==> config.mk <==
export PLATFORM = ihp-sg13g2
export DESIGN_NAME = switch_debounce_events_flat
export DESIGN_NICKNAME = d
export VERILOG_FILES = /design/src/rtl/switch_debounce_events_if.sv /design/src/rtl/switch_debounce_events.sv /design/src/flat_wrapper.sv
export SDC_FILE = /design/constraint.sdc
export NUM_CORES = 1
export LEC_CHECK = 0
export BUFFER_PORTS_ARGS = -buffer_cell sg13g2_buf_4
export CAP_MARGIN = 20
export CORE_ASPECT_RATIO = 0.6
export CORE_MARGIN = 24
export CORE_UTILIZATION = 30
export CTS_BUF_LIST = sg13g2_buf_4
export DETAILED_ROUTE_END_ITERATION = 12
export PLACE_DENSITY = 0.49
export SYNTH_ARGS = -nofsm -noshare
export SYNTH_HDL_FRONTEND = slang
export SYNTH_SLANG_ARGS = --single-unit
==> constraint.sdc <==
create_clock -name i_Clk -period 1.7 [get_ports i_Clk]
set_clock_uncertainty 0.15 [all_clocks]
set_input_delay 0.34 -clock i_Clk [delete_from_list [all_inputs] [get_ports i_Clk]]
set_output_delay 0.34 -clock i_Clk [all_outputs]
set_load 0.05 [all_outputs]
==> src/rtl/switch_debounce_events_if.sv <==
`default_nettype none
// ============================================================================
// Module      : switch_debounce_events_if
// Description : Bundle of the conditioned switch outputs and the sticky
//               press-event handshake between the switch block and the CPU.
//   o_Sw_Level   : debounced stable level per switch
//   o_Sw_Press   : one-cycle pulse on debounced 0->1
//   o_Sw_Release : one-cycle pulse on debounced 1->0
//   o_Evt_Mask   : sticky press flags
//   o_Evt_Valid  : any flag set
//   i_Evt_Ack    : CPU acknowledge, clears the flags
//   slave  modport : switch block side (drives the o_* signals)
//   master modport : CPU side (drives i_Evt_Ack)
// Revision    : 1.0 - initial release
// ============================================================================
interface switch_debounce_events_if #(
  parameter int NUM_SW = 4
);
  logic [NUM_SW-1:0] o_Sw_Level;
  logic [NUM_SW-1:0] o_Sw_Press;
  logic [NUM_SW-1:0] o_Sw_Release;
  logic [NUM_SW-1:0] o_Evt_Mask;
  logic              o_Evt_Valid;
  logic              i_Evt_Ack;

  modport slave (
    output o_Sw_Level,
    output o_Sw_Press,
    output o_Sw_Release,
    output o_Evt_Mask,
    output o_Evt_Valid,
    input  i_Evt_Ack
  );

  modport master (
    input  o_Sw_Level,
    input  o_Sw_Press,
    input  o_Sw_Release,
    input  o_Evt_Mask,
    input  o_Evt_Valid,
    output i_Evt_Ack
  );
endinterface
`default_nettype wire

==> src/rtl/switch_debounce_events.sv <==
`default_nettype none
// ============================================================================
// Module      : switch_debounce_events
// Description : Conditions raw board switches into clean CPU-facing signals.
//               Per switch: 2-flop synchronizer, counter debouncer and
//               registered press/release pulses. Presses also set a sticky
//               flag that the CPU polls and clears with a valid/ack handshake.
// Ports       :
//   i_Clk    : system clock, rising edge
//   i_Rst_n  : asynchronous active-low reset
//   i_Switch : raw switch levels, active-high, asynchronous to i_Clk
//   evt      : switch_debounce_events_if.slave (levels, pulses, event mask,
//              valid, ack)
// Revision    : 1.0 - initial release
// ============================================================================
module switch_debounce_events #(
  parameter int NUM_SW          = 4,
  parameter int DEBOUNCE_CYCLES = 250000,
  parameter int CNT_W           = 18
) (
  input  logic                   i_Clk,
  input  logic                   i_Rst_n,
  input  logic [NUM_SW-1:0]      i_Switch,
  switch_debounce_events_if.slave evt
);

  // Terminal count: the new level is accepted on the edge the counter
  // would otherwise step past this value.
  localparam logic [CNT_W-1:0] c_CNT_MAX = CNT_W'(DEBOUNCE_CYCLES - 1);

  logic [NUM_SW-1:0] w_level;
  logic [NUM_SW-1:0] w_press;
  logic [NUM_SW-1:0] w_release;
  logic [NUM_SW-1:0] w_mask;

  generate
    for (genvar n = 0; n < NUM_SW; n++) begin : g_sw
      logic             r_meta;
      logic             r_sync;
      logic             r_level;
      logic             r_press;
      logic             r_release;
      logic             r_mask;
      logic [CNT_W-1:0] r_cnt;
      logic             w_accept;
      logic             w_press_next;

      // Synchronized input has differed from the stable level for
      // DEBOUNCE_CYCLES consecutive cycles.
      assign w_accept     = (r_sync != r_level) && (r_cnt == c_CNT_MAX);
      assign w_press_next = w_accept && r_sync;

      always_ff @(posedge i_Clk or negedge i_Rst_n) begin
        if (!i_Rst_n) begin
          r_meta    <= 1'b0;
          r_sync    <= 1'b0;
          r_level   <= 1'b0;
          r_press   <= 1'b0;
          r_release <= 1'b0;
          r_mask    <= 1'b0;
          r_cnt     <= '0;
        end else begin
          r_meta    <= i_Switch[n];
          r_sync    <= r_meta;
          r_press   <= w_press_next;
          r_release <= w_accept && !r_sync;
          // Set wins over a coincident acknowledge so no press is lost.
          r_mask    <= (r_mask & ~evt.i_Evt_Ack) | w_press_next;

          if (r_sync == r_level) begin
            r_cnt <= '0;
          end else if (w_accept) begin
            r_level <= r_sync;
            r_cnt   <= '0;
          end else begin
            r_cnt <= r_cnt + CNT_W'(1);
          end
        end
      end

      assign w_level[n]   = r_level;
      assign w_press[n]   = r_press;
      assign w_release[n] = r_release;
      assign w_mask[n]    = r_mask;
    end
  endgenerate

  assign evt.o_Sw_Level   = w_level;
  assign evt.o_Sw_Press   = w_press;
  assign evt.o_Sw_Release = w_release;
  assign evt.o_Evt_Mask   = w_mask;
  assign evt.o_Evt_Valid  = |w_mask;

endmodule
`default_nettype wire

==> src/flat_wrapper.sv <==
// flat-port wrapper written by rule: the top's interface ports become plain ports
module switch_debounce_events_flat 
#(
  parameter int NUM_SW          = 4,
  parameter int DEBOUNCE_CYCLES = 250000,
  parameter int CNT_W           = 18
)
  (i_Clk, i_Rst_n, i_Switch, evt_o_Sw_Level, evt_o_Sw_Press, evt_o_Sw_Release, evt_o_Evt_Mask, evt_o_Evt_Valid, evt_i_Evt_Ack);
  switch_debounce_events_if #(.NUM_SW(NUM_SW)) evt_i ();
  input  logic i_Clk;
  input  logic i_Rst_n;
  input  logic [NUM_SW-1:0] i_Switch;
  output wire logic [$bits(evt_i.o_Sw_Level)-1:0] evt_o_Sw_Level;
  output wire logic [$bits(evt_i.o_Sw_Press)-1:0] evt_o_Sw_Press;
  output wire logic [$bits(evt_i.o_Sw_Release)-1:0] evt_o_Sw_Release;
  output wire logic [$bits(evt_i.o_Evt_Mask)-1:0] evt_o_Evt_Mask;
  output wire logic [$bits(evt_i.o_Evt_Valid)-1:0] evt_o_Evt_Valid;
  input wire logic [$bits(evt_i.i_Evt_Ack)-1:0] evt_i_Evt_Ack;
  assign evt_o_Sw_Level = evt_i.o_Sw_Level;
  assign evt_o_Sw_Press = evt_i.o_Sw_Press;
  assign evt_o_Sw_Release = evt_i.o_Sw_Release;
  assign evt_o_Evt_Mask = evt_i.o_Evt_Mask;
  assign evt_o_Evt_Valid = evt_i.o_Evt_Valid;
  assign evt_i.i_Evt_Ack = evt_i_Evt_Ack;
  switch_debounce_events #(.NUM_SW(NUM_SW), .DEBOUNCE_CYCLES(DEBOUNCE_CYCLES), .CNT_W(CNT_W)) u_core (.i_Clk(i_Clk), .i_Rst_n(i_Rst_n), .i_Switch(i_Switch), .evt(evt_i));
endmodule
==> results.json, run 1 <==
{
  "ys_seq_elements": 96,
  "root_buffer": "buf_4",
  "cp.arrival_ns": 1.47,
  "multiInputGateArea_um2": 3330,
  "cts.path.max_buffers": 2,
  "route.metal4.wl_um": 73,
  "nFillCells": 1720,
  "dp_hpwl_um": 9620,
  "fin_setup_tns_ns": 0,
  "die_y_um": 179,
  "gp_congestion": 0.441,
  "p_per_area_nw_per_um2": 445,
  "syn_avg_cell_area_um2": 18.1,
  "drc_errors": 0,
  "area_delta_synth_final_pct": 5.73,
  "die-area_um2": 47700,
  "relSlewSlack": 0.873,
  "core-area_um2": 27200,
  "power_uw": 4030,
  "ctsHtreeMaxLevel": 4,
  "start_util": 0.316,
  "peakVddDrop_mv": 4.14,
  "tightestPinTransition_ns": 0.317,
  "num_antenna_cells": 0,
  "finalHoldViolCount": 0,
  "fin_crit_ns": 1.47,
  "setup_viol": 0,
  "yosysWarnings": 1,
  "hold_class": "reg -> reg",
  "placed_cell_area_um2": 8760,
  "grt_pass1_wl_um": 21300,
  "outcome": "finished, violations left",
  "cts.clk_slew.worst_paths_ns": 0.05,
  "metal2_length_um": 6490,
  "drv_fanout": 1,
  "dieWidth_um": 266,
  "rsz0062_at_grt": "no",
  "register_area_um2": 4700,
  "antenna_found_initial": 0,
  "vias_per_cell": 6.31,
  "grt_max_degree": 17,
  "critPathMaxFanout": 5,
  "maxCapViolations": 0,
  "numClockSinks": 96,
  "wl_metal3_um": 6320,
  "syn_inst": 473,
  "grt_pass1_vias": 3531,
  "post-route-period-util": 0.864,
  "post-cts-setup-buffers": 0,
  "violations": "fanout limit",
  "ant_nets": 0,
  "clock_latency_ns": 0.30,
  "drt_iter0_markers": 137,
  "tritoncts": "built",
  "fmax_ghz": 0.681,
  "worst_setup_path_end_kind": "flip-flop",
  "leakage_uw": 1.17,
  "cp-start-kind": "flip-flop",
  "worst_ep_required_time_ns": 1.70,
  "vias": 3194,
  "routed_wirelength_um": 12900,
  "rows": 33,
  "synth_cell_types": 26,
  "n_tap_cell": 0,
  "ios": 24,
  "grt_usage": 0.0384,
  "yosysSeqAreaShare": 0.548,
  "whs_ns": 0.0472,
  "layout-drive-gt1-share": 0.103,
  "port_buffers": 23,
  "gr-total-overflow": 0,
  "synth_nets": 480,
  "syn-cell-area_um2": 8580,
  "routedWlPerCell_um": 25.5,
  "slew_violations": 0,
  "fin_area_um2": 9070,
  "finalNetCount": 515,
  "cts_buffers": 17,
  "path_class": "reg -> reg",
  "drt_first_pass_iters": 4
}
[area by class of cell]
| class | instances | area share |
|---|---|---|
| clock buffer | 17 | 0.0272 |
| inverter | 20 | 0.0120 |
| multi-input combinational | 309 | 0.367 |
| sequential | 96 | 0.519 |
| timing repair buffer | 64 | 0.0748 |
[synth_stat cells (all sizes together)]
cell type | n | share of area
or4 | 4 | 0.0068
dfrbpq | 96 | 0.55
or3 | 4 | 0.0059
and2 | 14 | 0.015
nand2 | 14 | 0.012
or2 | 3 | 0.0032
nand4 | 20 | 0.025
nor4 | 28 | 0.043
nor2 | 56 | 0.047
xnor2 | 31 | 0.052
a21oi | 8 | 0.0085
inv | 20 | 0.013
buf | 48 | 0.051
nand3 | 18 | 0.019
xor2 | 23 | 0.039
o21ai | 9 | 0.0095
mux2 | 8 | 0.017
nor2b | 15 | 0.016
and3 | 7 | 0.010
a21o | 4 | 0.0059
and4 | 11 | 0.019
nor3 | 32 | 0.034
[logic make-up (layout without fill, tap and decap cells)]
family	Yosys count	after routing	share of synthesized area
xor+xnor	54	54	0.0914
simple gates	226	226	0.256
compound gates	21	21	0.0239
buf+inv	68	101	0.0633
flops	96	96	0.548
mux	8	8	0.0169
[path summary, 6_finish.rpt]
kind                                    startpoint                  endpoint  slack (ns)  cells after the start
setup / recovery           u_core.g_sw[0].r_cnt[1]  u_core.g_sw[0].r_cnt[16]        0.23                      4
hold / removal               u_core.g_sw[3].r_meta     u_core.g_sw[3].r_sync        0.05                      0
setup reg to reg           u_core.g_sw[0].r_cnt[1]  u_core.g_sw[0].r_cnt[16]        0.23                      4
hold reg to reg              u_core.g_sw[3].r_meta     u_core.g_sw[3].r_sync        0.05                      0
max in group asynchronous                  i_Rst_n   u_core.g_sw[0].r_cnt[5]        0.84                      3
min in group asynchronous                  i_Rst_n     u_core.g_sw[2].r_mask        0.13                      1
[flip-flops by register name, indices dropped and copies added, names as in the netlist]
name                   flops
u_core.g_sw.r_mask         4
u_core.g_sw.r_cnt         72
u_core.g_sw.r_press        4
u_core.g_sw.r_level        4
u_core.g_sw.r_meta         4
u_core.g_sw.r_release      4
u_core.g_sw.r_sync         4
[layer usage]
layer   track usage  vias up  share of wire
Metal5            0        -              0
Metal2       0.0841     1437           0.50
Metal4            0        0         0.0057
Metal3       0.0706       19           0.49
Metal1            -     1738              -
[cell usage in the layout (no fill, tap or decap)]
cell type and instances:
dfrbpq_1 96, nor2_1 56, buf_4 40, nor3_1 32
xnor2_1 31, buf_1 31, xor2_1 23, nor4_1 22
inv_1 20, nand4_1 20, nand3_1 18, nor2b_1 15
and2_1 14, nand2_1 14, and4_1 11, o21ai_1 9
mux2_1 8, a21oi_1 8, and3_1 7, nor4_2 6
buf_2 6, or3_1 4, or4_1 4, a21o_1 4
dlygate4sd3_1 4, or2_1 3
[critical path, cell delays in order (launching register included)]
cell and delay [ns]:
dfrbpq_1 0.23, nand4_1 0.28, nor4_2 0.32, mux2_1 0.22, nor4_1 0.12
[metrics by stage]
stage	util	instances	setup WS [ns]
after global placement	0.322	485	0.266
after global routing	0.334	506	0.103
after CTS	0.334	506	0.230
after floorplan	-	473	0.442
after detailed placement	0.322	485	0.250
final	0.334	506	0.231
[power by group]
part	total, µW	switching (µW)	internal (µW)
registers	3090	19.3	3070
logic	96.2	59.5	36.6
clock network	845	479	365
[timing repair]
action / in CTS / in global routing
resized for setup: 0 / 0
endpoints found under the hold margin: 4 / 0
hold buffers: 4 / 0
No activity file was read; power rests on OpenSTA's default activity.
==> run 2, diff against run 1 <==
--- a/config.mk
+++ b/config.mk
@@ -13,4 +13,5 @@
 export CTS_BUF_LIST = sg13g2_buf_4
 export DETAILED_ROUTE_END_ITERATION = 12
+export HOLD_SLACK_MARGIN = 0.05
 export PLACE_DENSITY = 0.49
 export SYNTH_ARGS = -nofsm -noshare
==> constraint.sdc (replaced) <==
create_clock -name i_Clk -period 1.7 [get_ports i_Clk]
set_clock_uncertainty 0.15 [all_clocks]
set_input_delay 0.17 -clock i_Clk [delete_from_list [all_inputs] [get_ports i_Clk]]
set_output_delay 0.17 -clock i_Clk [all_outputs]
set_load 0.05 [all_outputs]
==> run 2 against run 1 <==
The flow still finishes with violations (fanout limit). Highest routed layer unchanged. First-iteration DRC count up 9.5%. Sequential power about the same. Critical path depth unchanged. Register-to-register slack about the same. Global-route usage up 0.090 points. Sequential cell count unchanged. Final cell count up 0.20%. Non-clock buffer count up 1. Count of clock-buffer cells in the layout unchanged. Die area unchanged.
==> results.json, run 2 (synthesis results as in run 1) <==
{
  "dieWidth_um": 266,
  "ios": 24,
  "gp_congestion": 0.444,
  "slew_violations": 0,
  "ant_nets": 0,
  "path_class": "reg -> reg",
  "cts_buffers": 17,
  "fin_setup_tns_ns": 0,
  "grt_util_metal4": 0,
  "routed_wirelength_um": 13100,
  "pre_cts_ws_ns": 0.250,
  "path_cells": "nand4_1 -> nor4_2 -> mux2_1 -> nor4_1",
  "setup_viol": 0,
  "ctsHtreeMaxLevel": 4,
  "start_util": 0.316,
  "antenna_found_initial": 0,
  "core-area_um2": 27200,
  "grt_pass1_vias": 3566,
  "use_metal3": 0.0713,
  "hold_class": "reg -> reg",
  "dp_hpwl_um": 9690,
  "regMostFlops": "u_core.g_sw.r_cnt",
  "numClockSinks": 96,
  "post-cts-setup-buffers": 0,
  "max_stage_delay_ns": 0.31,
  "drv_fanout": 1,
  "outcome": "finished, violations left",
  "multiInputGateArea_um2": 3330,
  "fin_area_um2": 9090,
  "leakage_uw": 1.17,
  "register_area_um2": 4700,
  "cts.path.max_buffers": 2,
  "cp-start-kind": "flip-flop",
  "finalNetCount": 516,
  "crit_family": "simple AND/OR/NAND/NOR gates",
  "clock_latency_ns": 0.30,
  "rows": 33,
  "vias_per_cell": 6.50,
  "cts-resized-gates": 0,
  "num_antenna_cells": 0,
  "tritoncts": "built",
  "routedWlPerCell_um": 25.8,
  "area_delta_synth_final_pct": 5.97,
  "relSlewSlack": 0.868,
  "n_tap_cell": 0,
  "vias": 3295,
  "worst_slack_ns": 0.234,
  "drt_first_pass_iters": 4,
  "grtUsagemetal2": 0.0874,
  "post-route-period-util": 0.862,
  "cp.arrival_ns": 1.47,
  "grt_max_degree": 17,
  "nFillCells": 1739,
  "drt_iter0_markers": 150,
  "drc_errors": 0,
  "root_buffer": "buf_4",
  "power_uw": 4040,
  "worst_setup_path_end_kind": "flip-flop",
  "peakVddDrop_mv": 3.00,
  "layout_common_cells": "96 x dfrbpq_1, 56 x nor2_1, 40 x buf_4, 33 x buf_1, 32 x nor3_1",
  "gr-total-overflow": 0,
  "port_buffers": 23,
  "layout-drive-gt1-share": 0.0966,
  "worst_ep_required_time_ns": 1.70,
  "die_y_um": 179,
  "rsz0062_at_grt": "no",
  "critPathMaxFanout": 6,
  "final_common_cell": "dfrbpq_1",
  "p_per_area_nw_per_um2": 445,
  "worst-path-buf-inv": 0,
  "die-area_um2": 47700,
  "largest_register_ff_count": 72,
  "fin_crit_ns": 1.47,
  "maxCapViolations": 0,
  "fmax_ghz": 0.682,
  "grt_usage": 0.0393,
  "tightestPinTransition_ns": 0.330,
  "violations": "fanout limit",
  "placed_cell_area_um2": 8740,
  "grt_pass1_wl_um": 21800,
  "top_usage_layer": "Metal2",
  "cts.clk_slew.worst_paths_ns": 0.05,
  "cpMaxStageDelayCell": "nor4_2",
  "finalHoldViolCount": 0
}
==> run 2: cell type report <==
| class | instances | share of cell area |
|---|---|---|
| Clock buffer | 17 | 0.0272 |
| Inverter | 20 | 0.0120 |
| Multi-Input combinational cell | 309 | 0.367 |
| Sequential cell | 96 | 0.517 |
| Timing Repair Buffer | 65 | 0.0769 |
==> run 2: routing by layer <==
metal	wire, µm	part of all wire
Metal2	6390	0.49
Metal3	6540	0.50
Metal4	156	0.012
Metal5	0	0
==> run 2: path summary, 6_finish.rpt <==
path	from	to	slack [ns]	depth (start not counted)
setup / recovery	u_core.g_sw[0].r_cnt[0]	u_core.g_sw[0].r_cnt[16]	0.23	4
hold / removal	u_core.g_sw[0].r_meta	u_core.g_sw[0].r_sync	0.05	0
setup reg to reg	u_core.g_sw[0].r_cnt[0]	u_core.g_sw[0].r_cnt[16]	0.23	4
hold reg to reg	u_core.g_sw[0].r_meta	u_core.g_sw[0].r_sync	0.05	0
max in group asynchronous	i_Rst_n	u_core.g_sw[3].r_cnt[2]	0.56	4
min in group asynchronous	i_Rst_n	u_core.g_sw[1].r_cnt[1]	0.30	2
==> run 2: timing repair <==
item / CTS / global route
hold buffers: 6 / 0
setup endpoints to repair: 0 / 0
hold endpoints to repair: 9 / 0
==> run 2: worst register-to-register path: cells and delay by family (launching register included) <==
family           cells  stage delay [ns]
AND/OR/NAND/NOR      3             0.72
flip-flops           1             0.24
multiplexers         1             0.22
==> run 2: through the flow <==
stage | hold slack [ns] | instances | utilization
after floorplan | 0.0336 | 473 | -
after global placement | 0.0367 | 484 | 0.322
after detailed placement | 0.0364 | 484 | 0.322
after CTS | 0.0510 | 507 | 0.334
after global routing | 0.0561 | 507 | 0.334
final | 0.0485 | 507 | 0.334
==> run 2: power breakdown <==
part	switching, µW	total, µW	internal, µW
clock network	491	858	366
registers	19.0	3090	3070
logic	58.7	96.7	38.0
total	569	4040	3470
==> run 3, diff against run 2 <==
- RECOVER_POWER: default -> 100
==> run 3 against run 2 <==
First-iteration DRC count decreased by 17%. Largest power group unchanged. Worst setup slack got worse by 0.028 ns. Global-route usage unchanged. Critical path type unchanged. Sequential power about the same. Routed wire length increased by 0.47%. Highest routed layer is now Metal5. The run still ends with fanout limit unresolved. Count of clock-buffer cells in the layout unchanged. Sequential share of layout area increased by 0.91 points. Combinational power decreased by 2.9%. Design area decreased by 1.7%. Worst hold slack about the same.
==> results.json, run 3 (synthesis results as in run 1) <==
{
  "outcome": "finished, violations left",
  "violations": "fanout limit",
  "worstReg2RegStart": "u_core.g_sw[2].r_cnt[0]",
  "cp.arrival_ns": 1.51,
  "max_stage_delay_ns": 0.30,
  "die_y_um": 179,
  "path_class": "reg -> reg",
  "cts.path.max_buffers": 2,
  "relSlewSlack": 0.868,
  "worst-path-buf-inv": 2,
  "worst_setup_path_end_kind": "flip-flop",
  "cts.clk_slew.worst_paths_ns": 0.05,
  "drt_iter0_markers": 124,
  "final_common_cell": "dfrbpq_1",
  "numClockSinks": 96,
  "maxCapViolations": 0,
  "rows": 33,
  "path_cells": "nand4_1 -> buf_1 -> buf_1 -> nor4_1 -> nor2_1 -> nor4_2",
  "r2r_slack_ns": 0.21,
  "cp-start-kind": "flip-flop",
  "ant_nets": 0,
  "num_antenna_cells": 0,
  "drt_first_pass_iters": 4,
  "dp_hpwl_um": 9690,
  "antenna_found_initial": 0,
  "gr-total-overflow": 0,
  "drc_errors": 0,
  "ctsHtreeMaxLevel": 4,
  "tritoncts": "built",
  "root_buffer": "buf_4",
  "fin_setup_tns_ns": 0,
  "grt_pass1_vias": 3566,
  "final_core_util": 0.329,
  "route.metal4.wl_um": 131,
  "routedWlPerCell_um": 25.9,
  "finalNetCount": 516,
  "vias_per_cell": 6.52,
  "grt_pass1_wl_um": 21800,
  "dieWidth_um": 266,
  "leakage_uw": 1.17,
  "grtUsagemetal2": 0.0874,
  "area_delta_synth_final_pct": 4.13,
  "top_usage_layer": "Metal2",
  "rsz0062_at_grt": "no",
  "p_per_area_nw_per_um2": 452,
  "setup_viol": 0,
  "nFillCells": 1755,
  "hold_start": "u_core.g_sw[0].r_meta",
  "regToRegEndpoint": "u_core.g_sw[2].r_cnt[16]",
  "grt_util_metal4": 0,
  "dp.cells": 484,
  "metal2_length_um": 6410,
  "fin_crit_ns": 1.49,
  "vias": 3305,
  "regMostFlops": "u_core.g_sw.r_cnt",
  "gp_congestion": 0.444,
  "cts-resized-gates": 0,
  "hold_class": "reg -> reg",
  "fin_cells": 507,
  "slew_violations": 0,
  "reg2reg_depth": 6,
  "layout-drive-gt1-share": 0.0434,
  "wl_metal3_um": 6560,
  "layout_common_cells": "96 x dfrbpq_1, 56 x nor2_1, 54 x buf_1, 32 x nor3_1, 31 x xnor2_1",
  "cts_buffers": 17,
  "fmax_ghz": 0.669,
  "finalHoldViolCount": 0,
  "largest_register_ff_count": 72,
  "critPathMaxFanout": 6,
  "post-route-period-util": 0.879,
  "routed_wirelength_um": 13100,
  "crit_family": "simple AND/OR/NAND/NOR gates",
  "n_tap_cell": 0,
  "peakVddDrop_mv": 3.00,
  "clock_latency_ns": 0.30,
  "ios": 24,
  "cpMostUsedCell": "buf_1",
  "tightestPinTransition_ns": 0.332,
  "whs_path_depth": 0,
  "die-area_um2": 47700,
  "start_util": 0.316,
  "grt_usage": 0.0393,
  "grt_max_degree": 17,
  "worst_ep_required_time_ns": 1.71,
  "cpMaxStageDelayCell": "nor4_1",
  "whs_endpoint": "u_core.g_sw[0].r_sync",
  "port_buffers": 23,
  "drv_fanout": 1,
  "core-area_um2": 27200,
  "use_metal3": 0.0713
}
run 3: cell count changes in the layout (fill, tap and decap cells not counted):
cell / delta
buf_4: -22
buf_1: +21
dlygate4sd2_1: +4
buf_2: -3
nor4_1: +2
nor4_2: -2
run 3: through the flow:
| stage | power, µW | worst slack (ns) | instance area [µm²] | hold slack (ns) |
|---|---|---|---|---|
| 2_1_floorplan | 3170 | 0.442 | 8580 | 0.0336 |
| 3_3_place_gp | 3220 | 0.280 | 8740 | 0.0367 |
| 3_5_place_dp | 3220 | 0.250 | 8740 | 0.0364 |
| 4_1_cts | 4090 | 0.229 | 9090 | 0.0510 |
| 5_1_grt | 4190 | 0.109 | 8930 | 0.0561 |
| 6_report | 4040 | 0.206 | 8930 | 0.0485 |
run 3: layer usage:
metal | part of all wire | up-vias
Metal1 | - | 1744
Metal2 | 0.49 | 1512
Metal3 | 0.50 | 46
Metal4 | 0.010 | 3
Metal5 | 0.0031 | -
run 3: how the worst max path moves through the flow:
stage | from | to | slack, ns | cells after the start
floorplan | u_core.g_sw[0].r_cnt[0] | u_core.g_sw[0].r_cnt[16] | 0.44 | 5
global placement | u_core.g_sw[0].r_cnt[0] | u_core.g_sw[0].r_cnt[16] | 0.28 | 4
detailed placement | u_core.g_sw[0].r_cnt[0] | u_core.g_sw[0].r_cnt[16] | 0.25 | 4
CTS | u_core.g_sw[0].r_cnt[0] | u_core.g_sw[0].r_cnt[16] | 0.23 | 4
global route | u_core.g_sw[2].r_cnt[0] | u_core.g_sw[2].r_cnt[16] | 0.11 | 6
finish | u_core.g_sw[2].r_cnt[0] | u_core.g_sw[2].r_cnt[16] | 0.21 | 6
run 3: where the power goes:
| group | internal (µW) | total, µW | switching (µW) |
|---|---|---|---|
| combinational | 35.6 | 93.9 | 58.3 |
| sequential | 3070 | 3090 | 19.1 |
| clock | 366 | 858 | 491 |
run 3: area by class of cell:
type | instances | area, µm² | share of cell area
Clock buffer | 17 | 247 | 0.0276
Inverter | 20 | 109 | 0.0122
Multi-Input combinational cell | 309 | 3310 | 0.371
Sequential cell | 96 | 4700 | 0.527
Timing Repair Buffer | 65 | 562 | 0.0630
run 3: timing repair:
action / CTS / global route
hold buffers: 6 / 0
hold endpoints to repair: 9 / 0
setup buffers: 0 / 0
